===== config.mk =====
export PLATFORM = ihp-sg13g2
export DESIGN_NAME = psu_ucseq
export DESIGN_NICKNAME = d
export VERILOG_FILES = /design/src/rtl/psu_ucseq.sv
export SDC_FILE = /design/constraint.sdc
export NUM_CORES = 1
export LEC_CHECK = 0
export ABC_AREA = 0
export BUFFER_PORTS_ARGS = -buffer_cell sg13g2_buf_4
export CAP_MARGIN = 20
export CORE_AREA = 18 18 81 84
export DETAILED_ROUTE_END_ITERATION = 10
export DIE_AREA = 0 0 99 102
export PLACE_DENSITY = 0.53
export SLEW_MARGIN = 0
export SYNTH_ARGS = -nofsm -noshare
export SYNTH_HDL_FRONTEND = slang
export SYNTH_SLANG_ARGS = --single-unit

===== constraint.sdc =====
create_clock -name clk -period 0.9 [get_ports clk]
set_input_delay 0.09 -clock clk [delete_from_list [all_inputs] [get_ports clk]]
set_output_delay 0.09 -clock clk [all_outputs]
set_load 0.03 [all_outputs]

===== src/rtl/psu_ucseq.sv =====
// psu_ucseq: unit-cell sweep sequencer.
//
// Steps a grid of NUM_UCROW x NUM_UCCOL unit cells in batches of NUM_UCC lanes.
// A sweep is started with `start`. The opcode is latched on that start, and each
// batch is held until the downstream PCUs accept it with `step_rdy`. When the
// final batch is accepted, `done` pulses for one cycle. `abort` cancels a sweep
// without producing `done`.
//
// Ports:
//   clk, rst_n      - clock, asynchronous active-low reset
//   start           - request a sweep using opcode_in (ignored while busy)
//   opcode_in       - opcode for the sweep
//   step_rdy        - downstream accepts the current batch this cycle
//   abort           - abandon the running sweep (priority over step_rdy)
//   opcode_running  - opcode latched at the last accepted start
//   uc_counter      - per-lane unit-cell index, lane i at [i*UCADDR_BW +: UCADDR_BW]
//   ucc_valid       - per-lane flag, lane index lies inside the grid
//   busy            - sweep in progress (RUN or DONE)
//   batch_last      - current batch is the final one
//   done            - one-cycle pulse on sweep completion
module psu_ucseq #(
  parameter int unsigned NUM_UCC   = 4,
  parameter int unsigned NUM_UCROW = 4,
  parameter int unsigned NUM_UCCOL = 4,
  parameter int unsigned UCADDR_BW = 4,
  parameter int unsigned OPCODE_BW = 4
) (
  input  logic                           clk,
  input  logic                           rst_n,
  input  logic                           start,
  input  logic [OPCODE_BW-1:0]           opcode_in,
  input  logic                           step_rdy,
  input  logic                           abort,
  output logic [OPCODE_BW-1:0]           opcode_running,
  output logic [NUM_UCC*UCADDR_BW-1:0]   uc_counter,
  output logic [NUM_UCC-1:0]             ucc_valid,
  output logic                           busy,
  output logic                           batch_last,
  output logic                           done
);

  localparam int unsigned NUM_UC  = NUM_UCROW * NUM_UCCOL;
  // One spare bit so base + NUM_UCC cannot wrap on the final batch.
  localparam int unsigned BASE_BW = UCADDR_BW + 1;

  typedef enum logic [1:0] {StIdle, StRun, StDone} state_e;

  state_e                 state_q, state_d;
  logic [BASE_BW-1:0]     base_q, base_d;
  logic [OPCODE_BW-1:0]   opcode_q, opcode_d;
  logic                   last_batch;
  logic [31:0]            lane_idx;

  // Comparisons are done in 32 bits so the grid size never truncates.
  assign last_batch = (32'(base_q) + NUM_UCC) >= NUM_UC;

  // State register
  always_ff @(posedge clk or negedge rst_n) begin
    if (!rst_n) begin
      state_q  <= StIdle;
      base_q   <= '0;
      opcode_q <= '0;
    end else begin
      state_q  <= state_d;
      base_q   <= base_d;
      opcode_q <= opcode_d;
    end
  end

  // Next-state logic
  always_comb begin
    state_d  = state_q;
    base_d   = base_q;
    opcode_d = opcode_q;
    unique case (state_q)
      StIdle: begin
        if (start) begin
          opcode_d = opcode_in;
          base_d   = '0;
          state_d  = StRun;
        end
      end
      StRun: begin
        if (abort) begin
          state_d = StIdle;
        end else if (step_rdy) begin
          if (last_batch) begin
            state_d = StDone;
          end else begin
            base_d = base_q + BASE_BW'(NUM_UCC);
          end
        end
      end
      StDone: begin
        state_d = StIdle;
      end
      default: begin
        state_d = StIdle;
      end
    endcase
  end

  // Outputs: decoded from the registered state only, so they clear as soon as reset asserts.
  always_comb begin
    uc_counter = '0;
    ucc_valid  = '0;
    batch_last = 1'b0;
    busy       = 1'b0;
    done       = 1'b0;
    lane_idx   = '0;
    unique case (state_q)
      StRun: begin
        busy       = 1'b1;
        batch_last = last_batch;
        for (int unsigned i = 0; i < NUM_UCC; i++) begin
          lane_idx = 32'(base_q) + i;
          if (lane_idx < NUM_UC) begin
            ucc_valid[i]                          = 1'b1;
            uc_counter[i*UCADDR_BW +: UCADDR_BW]  = lane_idx[UCADDR_BW-1:0];
          end
        end
      end
      StDone: begin
        busy = 1'b1;
        done = 1'b1;
      end
      default: ;
    endcase
  end

  assign opcode_running = opcode_q;

endmodule

# Yosys cells after proc, flatten, opt, wreduce, memory -nomap -nowiden
# Cells that the tools add are included.
# W data, S select, Z words.
[word_totals]
ff_bits = 11
latch_bits = 0
ramBits = 0
rom_bits = 0
input_bits = 9
out_inout_bits = 27
word_cells = 50
n_memories = 0
[classes]
n_addsub = 5
n_mul = 0
n_div = 0
n_lt_le_gt_ge = 5
eq_ne = 8
n_shift = 0
muxes = 23
bitwise_logic = 0
n_reduce_logical = 6
[op_table]
columns = ["op", "count"]
rows = [
  ["$mux W4", 5],
  ["$mux W5", 4],
  ["$lt A6 B5 Y1 const B", 3],
  ["$mux W16", 1],
  ["$add A5 B2 Y6 const B", 2],
  ["$pmux W5 S2", 1],
  ["$mux W2", 4],
  ["$ne A2 B2 Y1 const B", 4],
  ["$mux W1", 7],
  ["$add A5 B1 Y6 const B", 1],
  ["$add A5 B3 Y6 const B", 1],
  ["$ge A6 B5 Y1 const B", 1],
  ["$ne A3 B3 Y1 const B", 2],
  ["$add A5 B3 Y5 const B", 1],
  ["$lt A5 B5 Y1 const B", 1],
  ["$reduce_and A5 Y1", 1],
  ["$pmux W2 S2", 1],
  ["$reduce_and A3 Y1", 1],
  ["$eq A2 B1 Y1 const B", 1],
  ["$eq A2 B2 Y1 const B", 1],
  ["$logic_not A2 Y1", 1],
  ["$reduce_and A2 Y1", 1],
  ["$reduce_bool A2 Y1", 1],
  ["$reduce_or A2 Y1", 1],
]

# Depth between registers and ports, before layout
# Gate-level depths: netlist (run 1).
[depth]
ltp_word = 6
mapped_depth = 5
depth_no_buf = 4

# Worst setup path before layout (run 1)
# Ideal clock, no wire load.
[synth_timing]
path_kind = "register to output"
from = "register state_q[1]"
to = "output uc_counter[10]"
t_arrival_ps = 1082
required_ps = 810
path_slack_ps = -272
path_stages_with_launch = 6
n_path_buf = 2
path_cell_list = "dfrbpq_1 nand2b_1 buf_4 nor2_1 and2_1 buf_1"
[synth_between]
elab_chain_len = 2
[synth_lines]
columns = ["element", "line", "rtl"]
rows = [
  ["start: declaration", "48", "state_e state_q, state_d;"],
  ["start signal: assignment", "60", "state_q <= StIdle;"],
  ["start signal: assignment", "64", "state_q <= state_d;"],
  ["$eq A2 B1 Y1", "111", "unique case (state_q)"],
  ["$mux W16", "111", ""],
  ["end: declaration", "35", "output logic [NUM_UCC*UCADDR_BW-1:0] uc_counter,"],
]
# No other way between the ends.

# Worst setup path after layout (run 1)
[layout_timing]
from = "register state_q[1]"
to = "output uc_counter[6]"
# Same word-level chain as after synthesis.

==> metrics.md, run 1 <==
| Metric | Value |
|---|---|
| DR vias/cell | `4.86` |
| DRT antenna net count | `0` |
| Yosys top cell by area | `dfrbpq_1` |
| Complex-gate fraction of the synthesized area | `0.0738` |
| Starting density of the core | `0.233` |
| Clock-pin transition on the worst setup and hold timing paths | `0.06 ns` |
| Vias in the first global route | `551` |
| Power density over the cells | `1040 mW/mm^2` |
| Sequential share of the synthesized area | `0.472` |
| Worst slew margin | `0.943` |
| Total Power | `0.00161 W` |
| Row count | `17` |
| Final setup fails | `13` |
| Area Overhead vs Synth | `65.6%` |
| Worst Hold Class | `in2async` |
| Min cycle time layout | `0.948 ns` |
| DRT Pass-1 Iters | `4` |
| Critical setup path kind | `reg2out` |
| RePlAce Congestion | `0.560` |
| Synth Area per Inst | `15.6 sq um` |
| Slew Limit Fails | `0` |
| Synth cell types | `21` |
| VDD IR-drop max | `0.00354 V` |
| Antenna Cells | `0` |
| Commonest non-fill, non-tap cell in the layout | `buf_4` |
| 1st-iter DRT viols | `32` |
| Largest net degree at the start of global routing | `8` |
| Congestion Overflow GR | `0` |
| Mux contribution to synthesized area | `0.0777` |
| CP max FO | `4` |
| Simple-gate share of the synthesized area | `0.221` |
| Mapped Area | `934 sq um` |
| Routed WL per cell | `22.9 um` |
| CTS max path bufs | `2` |
| Cell count after placement | `86` |
| CP Cell Sequence | `nand2b_2, buf_1, nor2_2, and2_2, buf_4` |
| First-pass GRT wire length | `3670 um` |
| Lkg Pwr | `169 nW` |
| H-tree depth | `1` |
| Share of cells above drive strength 1 | `0.525` |
| Failing checks | `setup timing` |
| CP Buf/Inv Count | `2` |
| Largest family of logic cells by synthesized area | `simple AND/OR/NAND/NOR gates` |
| RSZ-0062 raised after global routing | `yes` |
| CTS tree | `done` |
| Fin crit share | `1.05` |
| Core area | `0.00401 sq mm` |
| Clock root buffer | `buf_2` |
| Arrival time worst endpoint | `0.86 ns` |
| Port bufs | `31` |
| Detailed Route WL | `2270 um` |
| Non-filler cells, final | `99` |
| Final WS setup | `-0.0477 ns` |
| Area contributors post-synth | `dfrbpq_1 47%, buf_1 10%, mux2_1 7.8%, nor2_1 4.7%, and2_1 3.9%` |
| DR vias | `481` |
| Tapcell Cnt | `0` |
| Final hold violations | `0` |
| Status | `complete, but fails checks` |
| Die Y | `102 um` |
| Residual DRC count | `0` |
| Max-fanout violation count | `0` |
| Cell family with the largest share of critical-path delay | `simple AND/OR/NAND/NOR gates` |
| Yosys top cell area share | `0.472` |
| Initial antenna violation count | `0` |
| CP startpoint kind | `flop` |
| Slowest stage delay, CP | `0.18 ns` |
| Synth Register Bits | `9` |
| Max-Cap Viols | `0` |
| Highest clock rate | `1060 MHz` |
| Critical path required time | `0.81 ns` |
| Chip Width | `99 um` |
| Worst Skew | `0.00678 ns` |
| Final net count | `109` |
| Die ar. | `0.0101 sq mm` |
| Yosys warning count | `1` |
| IO Count | `36` |
| Critical-path top delay cell | `dfrbpq_1` |
| Cells after synthesis | `60` |
| Most frequent cells in the layout | `24 x buf_4, 10 x buf_1, 9 x buf_2` |
| Skew-Pair Late Insertion Delay | `0.16 ns` |
| Slew @ Worst Pin | `0.143 ns` |
| Sink Count | `9` |
| Nature of the critical path endpoint | `output pin` |
| Post-DP HPWL | `1880 um` |
| Post-synthesis xor/xnor area fraction | `0.0155` |
| Total CTS buffers | `3` |
| Total GRT Usage | `0.0338` |
[flip-flops by register name, summed over array words and instances (netlist names)]
register	cells
base_q	3
state_q	2
opcode_running	4
[layer usage]
layer   wire length (um)  GRT usage  vias up
Metal1                 -          -      265
Metal2              1010     0.0738      206
Metal3              1230     0.0621       10
Metal4                33          0        0
Metal5                 0          0        -
[Yosys cell counts]
cell type,number
nor4_2,1
tielo,1
inv_1,1
a21oi_1,2
xor2_1,1
a21oi_2,1
nor2b_1,3
o21ai_1,4
nand2b_1,2
dfrbpq_1,9
buf_1,13
nor3_1,2
and2_1,4
nor2_1,6
buf_2,1
or3_1,1
nand3b_1,1
mux2_1,4
or2_1,1
nand2_1,1
buf_4,1
[worst paths after layout]
check,cells past startpoint,start,slack (ns),to
worst max-delay path,5,state_q[1],-0.05,uc_counter[6]
worst min-delay path,1,rst_n,0.12,opcode_running[2]
worst max register to register,6,state_q[1],0,base_q[2]
worst min register to register,1,base_q[4],0.31,base_q[4]
max in group asynchronous,2,rst_n,0.57,base_q[4]
min in group clk,2,opcode_in[2],0.12,opcode_running[2]
[report_power, final]
| group | switching, W | total [W] | internal [W] |
|---|---|---|---|
| clock network | 0.0000837 | 0.000153 | 0.0000695 |
| logic | 0.000387 | 0.000758 | 0.000371 |
| registers | 0.0000420 | 0.000695 | 0.000653 |
| total | 0.000513 | 0.00161 | 0.00109 |
[cell families after synthesis]
group	count (synthesis)
other	1
AND/OR/NAND/NOR	22
multiplexers	4
XOR/XNOR	1
flip-flops	9
buffers and inverters	16
AO/OA/AOI/OAI	7
[what timing repair did]
item	4_1_cts	5_1_grt
endpoints found under the setup margin	18	25
hold buffers	0	0
setup buffers	11	0
gates resized for setup	15	4
pin swaps	3	1
[final cells by class]
| cell class | count | area [sq um] |
|---|---|---|
| Fill cell | 253 | 2460 |
| Inverter | 1 | 5.44 |
| Clock inverter | 1 | 5.44 |
| Multi-Input combinational cell | 34 | 397 |
| Tie cell | 4 | 29.0 |
| Timing Repair Buffer | 47 | 640 |
| Clock buffer | 3 | 27.2 |
| Sequential cell | 9 | 443 |
[stage by stage]
stage                     utilization  TNS (ns)  hold WS (ns)  cell area [sq um]  setup slack (ns)
after floorplan                     -    -0.170         0.187                969           -0.0816
after global placement          0.337         0         0.286               1350            0.0222
after detailed placement        0.337   -0.0368         0.286               1350           -0.0127
after CTS                       0.382    -0.988         0.115               1530           -0.0908
after global routing            0.386     -1.98         0.109               1550            -0.137
final                           0.386    -0.365         0.120               1550           -0.0477
Power figures use the tool's default switching activity.
==> run 2, diff against run 1 <==
Settings changed: MAX_ROUTING_LAYER set to Metal4.
==> run 2 against run 1 <==
  * The flow still finishes with violations (setup timing)
  * Clock-buffer cell count did not move
  * Clock skew barely moved
  * Wire length barely moved
  * Critical path type unchanged
  * Non-clock buffer count did not move
  * Fmax rose by 0.47%
  * Via count fell by 1.0%
  * Worst setup slack improved by 0.0044 ns
  * Global-route usage rose by 1.3 points
  * Worst hold slack barely moved
==> metrics.md, run 2 (synthesis results as in run 1) <==
| Metric | Value |
|---|---|
| Vias in the first global route | `552 (+0.18%)` |
| Slew Limit Fails | `0 (unchanged)` |
| Arrival time worst endpoint | `0.85 ns (about the same)` |
| Switch share | `0.320 (+0.000417)` |
| Final WS setup | `-0.0433 ns (+0.00441 ns)` |
| Failing checks | `setup timing` |
| Clock root buffer | `buf_2` |
| Place WS | `-0.0127 ns (unchanged)` |
| Reg area | `443 sq um (unchanged)` |
| Final TNS setup | `-0.337 ns (+0.0281 ns)` |
| Min cycle time layout | `0.943 ns (-0.00441 ns)` |
| Cell family with the largest share of critical-path delay | `simple AND/OR/NAND/NOR gates` |
| Final core occ | `0.386 (unchanged)` |
| 1st-iter DRT viols | `23 (-28%)` |
| CP max FO | `4 (unchanged)` |
| NetSw | `0.000514 W (+0.19%)` |
| Worst Hold Class | `in2async` |
| Final net count | `109 (unchanged)` |
| Critical setup path kind | `reg2out` |
| CTS tree | `done` |
| Clock-pin transition on the worst setup and hold timing paths | `0.06 ns (about the same)` |
| Final setup fails | `12 (-1)` |
| Hold slack | `0.119 ns (-0.000310 ns)` |
| Most frequent cells in the layout | `24 x buf_4, 10 x buf_1, 9 x buf_2` |
| Commonest non-fill, non-tap cell in the layout | `buf_4` |
| Fin crit share | `1.05 (-0.00490)` |
| VDD IR-drop max | `0.00354 V (about the same)` |
| Routed WL per cell | `22.9 um (about the same)` |
| Slew @ Worst Pin | `0.143 ns (-0.0000529 ns)` |
| Int Pwr | `0.00109 W (about the same)` |
| DR vias | `476 (-1.0%)` |
| Largest net degree at the start of global routing | `8 (unchanged)` |
| Die ar. | `0.0101 sq mm (unchanged)` |
| Highest clock rate | `1060 MHz (+0.47%)` |
| Critical path required time | `0.81 ns (about the same)` |
| DR vias/cell | `4.81 (-1.0%)` |
| Max-fanout violation count | `0 (unchanged)` |
| Final hold violations | `0 (unchanged)` |
| WL Metal4 | `14 um (-58%)` |
| Core area | `0.00401 sq mm (unchanged)` |
| Initial antenna violation count | `0 (unchanged)` |
| Fillers | `253 (unchanged)` |
| Die Y | `102 um (unchanged)` |
| DP Area | `0.00135 sq mm (unchanged)` |
| Antenna Cells | `0 (unchanged)` |
| CP Cell Sequence | `nand2b_2, buf_1, nor2_2, and2_2, buf_4` |
| Combinational power share | `0.472 (about the same)` |
| Chip Width | `99 um (unchanged)` |
| Metal3 WL | `1230 um (about the same)` |
| Footprint of the multi-input gates | `397 sq um (unchanged)` |
| Max-Cap Viols | `0 (unchanged)` |
| CTS max path bufs | `2 (unchanged)` |
| First-pass GRT wire length | `3670 um (unchanged)` |
| Port bufs | `31 (unchanged)` |
| Congestion Overflow GR | `0 (unchanged)` |
| Finished Cell Area | `0.00155 sq mm (unchanged)` |
| Detailed Route WL | `2270 um (about the same)` |
| IO Count | `36 (unchanged)` |
| Slowest stage delay, CP | `0.18 ns (about the same)` |
| Flop pwr share | `0.433 (about the same)` |
| RePlAce Congestion | `0.701 (+25%)` |
| Tapcell Cnt | `0 (unchanged)` |
| Share of cells above drive strength 1 | `0.525 (unchanged)` |
| Starting density of the core | `0.233 (unchanged)` |
| Clock network fraction of total power | `0.096 (about the same)` |
| Status | `complete, but fails checks` |
| DRT antenna net count | `0 (unchanged)` |
| Critical-path top delay cell | `dfrbpq_1` |
| Skew-Pair Late Insertion Delay | `0.16 ns (about the same)` |
| CP startpoint kind | `flop` |
| Metal2 wire length | `1030 um (+1.9%)` |
| Area Overhead vs Synth | `65.6% (unchanged)` |
| Max reg flops | `4 (unchanged)` |
| Nature of the critical path endpoint | `output pin` |
| CP Buf/Inv Count | `2 (unchanged)` |
| Row count | `17 (unchanged)` |
| Lkg Pwr | `169 nW (unchanged)` |
| Total GRT Usage | `0.0467 (+0.0129)` |
| Worst slew margin | `0.943 (about the same)` |
| Total CTS buffers | `3 (unchanged)` |
| Post-DP HPWL | `1880 um (unchanged)` |
| Sink Count | `9 (unchanged)` |
| Residual DRC count | `0 (unchanged)` |
| Worst Skew | `0.00704 ns (+0.000260 ns)` |
| DRT Pass-1 Iters | `4 (unchanged)` |
| RSZ-0062 raised after global routing | `yes` |
| Power density over the cells | `1040 mW/mm^2 (about the same)` |
| H-tree depth | `1 (unchanged)` |
## run 2: final timing paths
path / startpoint / end / slack, ns / cells past startpoint
worst min-delay path: rst_n / opcode_running[2] / 0.12 / 1
max in group asynchronous: rst_n / base_q[4] / 0.57 / 2
worst max register to register: state_q[1] / base_q[2] / 0 / 6
min in group clk: opcode_in[2] / opcode_running[2] / 0.12 / 2
worst min register to register: base_q[4] / base_q[4] / 0.31 / 1
worst max-delay path: state_q[1] / uc_counter[6] / -0.04 / 5
## run 2: per-stage QoR
step	cells	total power (W)
after global routing	99	0.00169
after detailed placement	86	0.00135
after global placement	86	0.00135
final	99	0.00161
after CTS	99	0.00161
after floorplan	63	0.00108
## run 2: layer usage
metal   vias up  share of wire  track usage
Metal4        0         0.0062            0
Metal2      206           0.45       0.0738
Metal1      265              -            -
Metal3        5           0.54       0.0621
Metal5        -              0            -
## run 2: repair_timing
action | CTS | global route
gates cloned | 0 | 0
pin swaps | 3 | 1
endpoints found under the setup margin | 18 | 25
setup buffers | 11 | 0
resized for setup | 15 | 4
hold buffers | 0 | 0
## run 2: worst register-to-register path: stages (launching register included)
cell	delay, ns
dfrbpq_1	0.18
nand2b_2	0.12
buf_1	0.09
buf_2	0.08
nor4_2	0.15
nand3b_1	0.11
o21ai_1	0.05
## run 2: final cells by class
class / count / area share
repair buffers: 47 / 0.414
flip-flops and latches: 9 / 0.286
multi-input cells: 34 / 0.257
tie cells: 4 / 0.0188
clock buffers: 3 / 0.0176
clock inverters: 1 / 0.00352
inverters: 1 / 0.00352
## run 2: power by group through the flow
stage          Clock (W)  Combinational [W]  Sequential, W
3_5_place_dp           0           0.000647       0.000704
6_report        0.000154           0.000758       0.000695
5_1_grt         0.000177           0.000815       0.000702
2_1_floorplan          0           0.000341       0.000739
4_1_cts         0.000163           0.000755       0.000693
3_3_place_gp           0           0.000643       0.000702
==> run 3, diff against run 2 <==
Settings changed: BUFFER_PORTS_ARGS -buffer_cell sg13g2_buf_4 to -buffer_cell sg13g2_buf_2, REMOVE_ABC_BUFFERS set to 1.
==> run 3 against run 2 <==
  * The run still ends with setup timing unresolved
  * Worst setup slack improved by 0.039 ns
  * Cell count decreased by 9.1%
  * Via count shrank 7.6%
  * Die area unchanged
  * Clock-buffer cell count is the same
  * Clock power rose by 3%
  * Sequential share of layout area grew 4.8 points
  * Register-to-register slack better by 0.06 ns
  * Combinational power down 15%
  * Global-route usage is 0.49 points lower
  * Total power decreased by 7.2%
  * Critical endpoint is now uc_counter[7]
==> metrics.md, run 3 (synthesis results as in run 1) <==
| Metric | Value |
|---|---|
| DRT antenna net count | `0 (unchanged)` |
| Slew Limit Fails | `0 (unchanged)` |
| Routed WL per cell | `23.6 um (+2.7%)` |
| RSZ-0062 raised after global routing | `yes` |
| Fin crit share | `1.00 (-0.0432)` |
| R2R cell count | `5 (-1)` |
| Largest net degree at the start of global routing | `9 (+1)` |
| Clock network fraction of total power | `0.106 (+0.010)` |
| Lkg Pwr | `175 nW (+3.3%)` |
| Reg area | `445 sq um (+0.41%)` |
| Int Pwr | `0.000997 W (-8.8%)` |
| Status | `complete, but fails checks` |
| Final net count | `100 (-8.3%)` |
| CTS tree | `done` |
| CP startpoint kind | `flop` |
| Arrival time worst endpoint | `0.81 ns (-0.04 ns)` |
| Footprint of the multi-input gates | `390 sq um (-1.8%)` |
| Reg2Reg Launch Point | `state_q[1]` |
| Total Power | `0.00149 W (-7.2%)` |
| Fillers | `277 (+9.5%)` |
| Tapcell Cnt | `0 (unchanged)` |
| Final hold violations | `0 (unchanged)` |
| Skew-Pair Late Insertion Delay | `0.16 ns (about the same)` |
| CP max FO | `3 (-1)` |
| Die Y | `102 um (unchanged)` |
| Most frequent cells in the layout | `30 x buf_2, 7 x dfrbpq_1, 6 x buf_8` |
| Combinational power share | `0.430 (-0.042)` |
| Chip Width | `99 um (unchanged)` |
| DR vias | `440 (-7.6%)` |
| Power density over the cells | `1120 mW/mm^2 (+7.8%)` |
| Total GRT Usage | `0.0418 (-0.00490)` |
| Congestion Overflow GR | `0 (unchanged)` |
| Clock-pin transition on the worst setup and hold timing paths | `0.05 ns (about the same)` |
| Place WS | `0.0432 ns (+0.0560 ns)` |
| Share of cells above drive strength 1 | `0.533 (+0.00808)` |
| R2R Path End | `base_q[2]` |
| CTS max path bufs | `2 (unchanged)` |
| Clock root buffer | `buf_2` |
| Initial antenna violation count | `0 (unchanged)` |
| Area Overhead vs Synth | `42.5%` |
| Starting density of the core | `0.233 (unchanged)` |
| CP Cell Sequence | `nand2b_2, buf_2, nor3_2, buf_2` |
| Critical-path top delay cell | `dfrbpq_2` |
| 1st-iter DRT viols | `18 (-22%)` |
| Most frequent CP cell | `buf_2` |
| Worst Hold Class | `in2async` |
| Commonest non-fill, non-tap cell in the layout | `buf_2` |
| Post-DP HPWL | `1790 um (-5.2%)` |
| Hold slack | `0.0901 ns (-0.0293 ns)` |
| Max-fanout violation count | `0 (unchanged)` |
| H-tree depth | `1 (unchanged)` |
| Failing checks | `setup timing` |
| IO Count | `36 (unchanged)` |
| Max-Cap Viols | `0 (unchanged)` |
| VDD IR-drop max | `0.00307 V (-13%)` |
| Min cycle time layout | `0.904 ns (-0.0389 ns)` |
| Max reg flops | `4 (unchanged)` |
| Core area | `0.00401 sq mm (unchanged)` |
| Vias in the first global route | `522 (-5.4%)` |
| Slew @ Worst Pin | `0.220 ns (+0.0774 ns)` |
| First-pass GRT wire length | `3300 um (-10%)` |
| Antenna Cells | `0 (unchanged)` |
| Residual DRC count | `0 (unchanged)` |
| Sink Count | `9 (unchanged)` |
| Port bufs | `31 (unchanged)` |
| Final WS setup | `-0.00438 ns (+0.0389 ns)` |
| Final TNS setup | `-0.0126 ns (+0.325 ns)` |
| Switch share | `0.331 (+0.0114)` |
| Row count | `17 (unchanged)` |
| Die ar. | `0.0101 sq mm (unchanged)` |
| Critical setup path kind | `reg2out` |
| Highest clock rate | `1110 MHz (+4.3%)` |
| DRT Pass-1 Iters | `4 (unchanged)` |
| NetSw | `0.000494 W (-3.9%)` |
| FF-to-FF setup slack | `0.06 ns (+0.06 ns)` |
| Final setup fails | `5 (-7)` |
| Worst slew margin | `0.912 (-0.0309)` |
| Critical path required time | `0.81 ns (about the same)` |
| Nature of the critical path endpoint | `output pin` |
| Flop pwr share | `0.464 (+0.031)` |
| Slowest stage delay, CP | `0.19 ns (about the same)` |
| RePlAce Congestion | `0.628 (-10%)` |
| Total CTS buffers | `3 (unchanged)` |
| Detailed Route WL | `2120 um (-6.6%)` |
| DR vias/cell | `4.89 (+1.7%)` |
| Worst Skew | `0.000272 ns (-0.00677 ns)` |
## run 3: cell types whose count changed in the layout (fill, tap and decap cells not counted), sizes merged
| cell | previous run | this run |
|---|---|---|
| buf | 50 | 41 |
## run 3: routing by layer
metal	routed length [um]	track usage	vias to the layer above	part of all wire
Metal1	-	-	246	-
Metal2	1010	0.0644	194	0.48
Metal3	1110	0.0569	0	0.52
Metal4	0	0	0	0
Metal5	0	-	-	0
## run 3: final cells by class
cell class                      instances  share of cell area
Tie cell                                4              0.0218
Clock buffer                            3              0.0204
Inverter                                1             0.00409
Timing Repair Buffer                   38               0.323
Clock inverter                          1             0.00409
Multi-Input combinational cell         34               0.293
Sequential cell                         9               0.334
## run 3: per-stage QoR
stage | cells | instance area, sq um | utilization
2_1_floorplan | 48 | 838 | -
3_3_place_gp | 84 | 1160 | 0.289
3_5_place_dp | 84 | 1160 | 0.289
4_1_cts | 90 | 1270 | 0.318
5_1_grt | 90 | 1330 | 0.332
6_report | 90 | 1330 | 0.332
## run 3: worst max-delay path by stage
stage,start,endpoint
2_1_floorplan,state_q[0],uc_counter[10]
3_3_place_gp,state_q[1],base_q[3]
3_5_place_dp,state_q[0],base_q[2]
4_1_cts,state_q[1],uc_counter[3]
5_1_grt,state_q[1],uc_counter[7]
6_report,state_q[1],uc_counter[7]
## run 3: power groups by stage
stage | logic, W | registers [W] | clock network [W]
floorplan | 0.000288 | 0.000739 | 0
global placement | 0.000541 | 0.000698 | 0
detailed placement | 0.000539 | 0.000704 | 0
CTS | 0.000603 | 0.000692 | 0.000161
global route | 0.000686 | 0.000700 | 0.000179
finish | 0.000641 | 0.000692 | 0.000158
## run 3: worst max-delay path: cells and delay by family (launching register included)
family	cells	cell delay (ns)
buf+inv	2	0.25
simple gates	2	0.22
flops	1	0.19
## run 3: what timing repair did
item,in CTS,in global routing
gates resized for setup,15,9
endpoints found under the hold margin,0,0
pin swaps,1,2
setup endpoints to repair,15,23
hold buffers,0,0
setup buffers,2,0
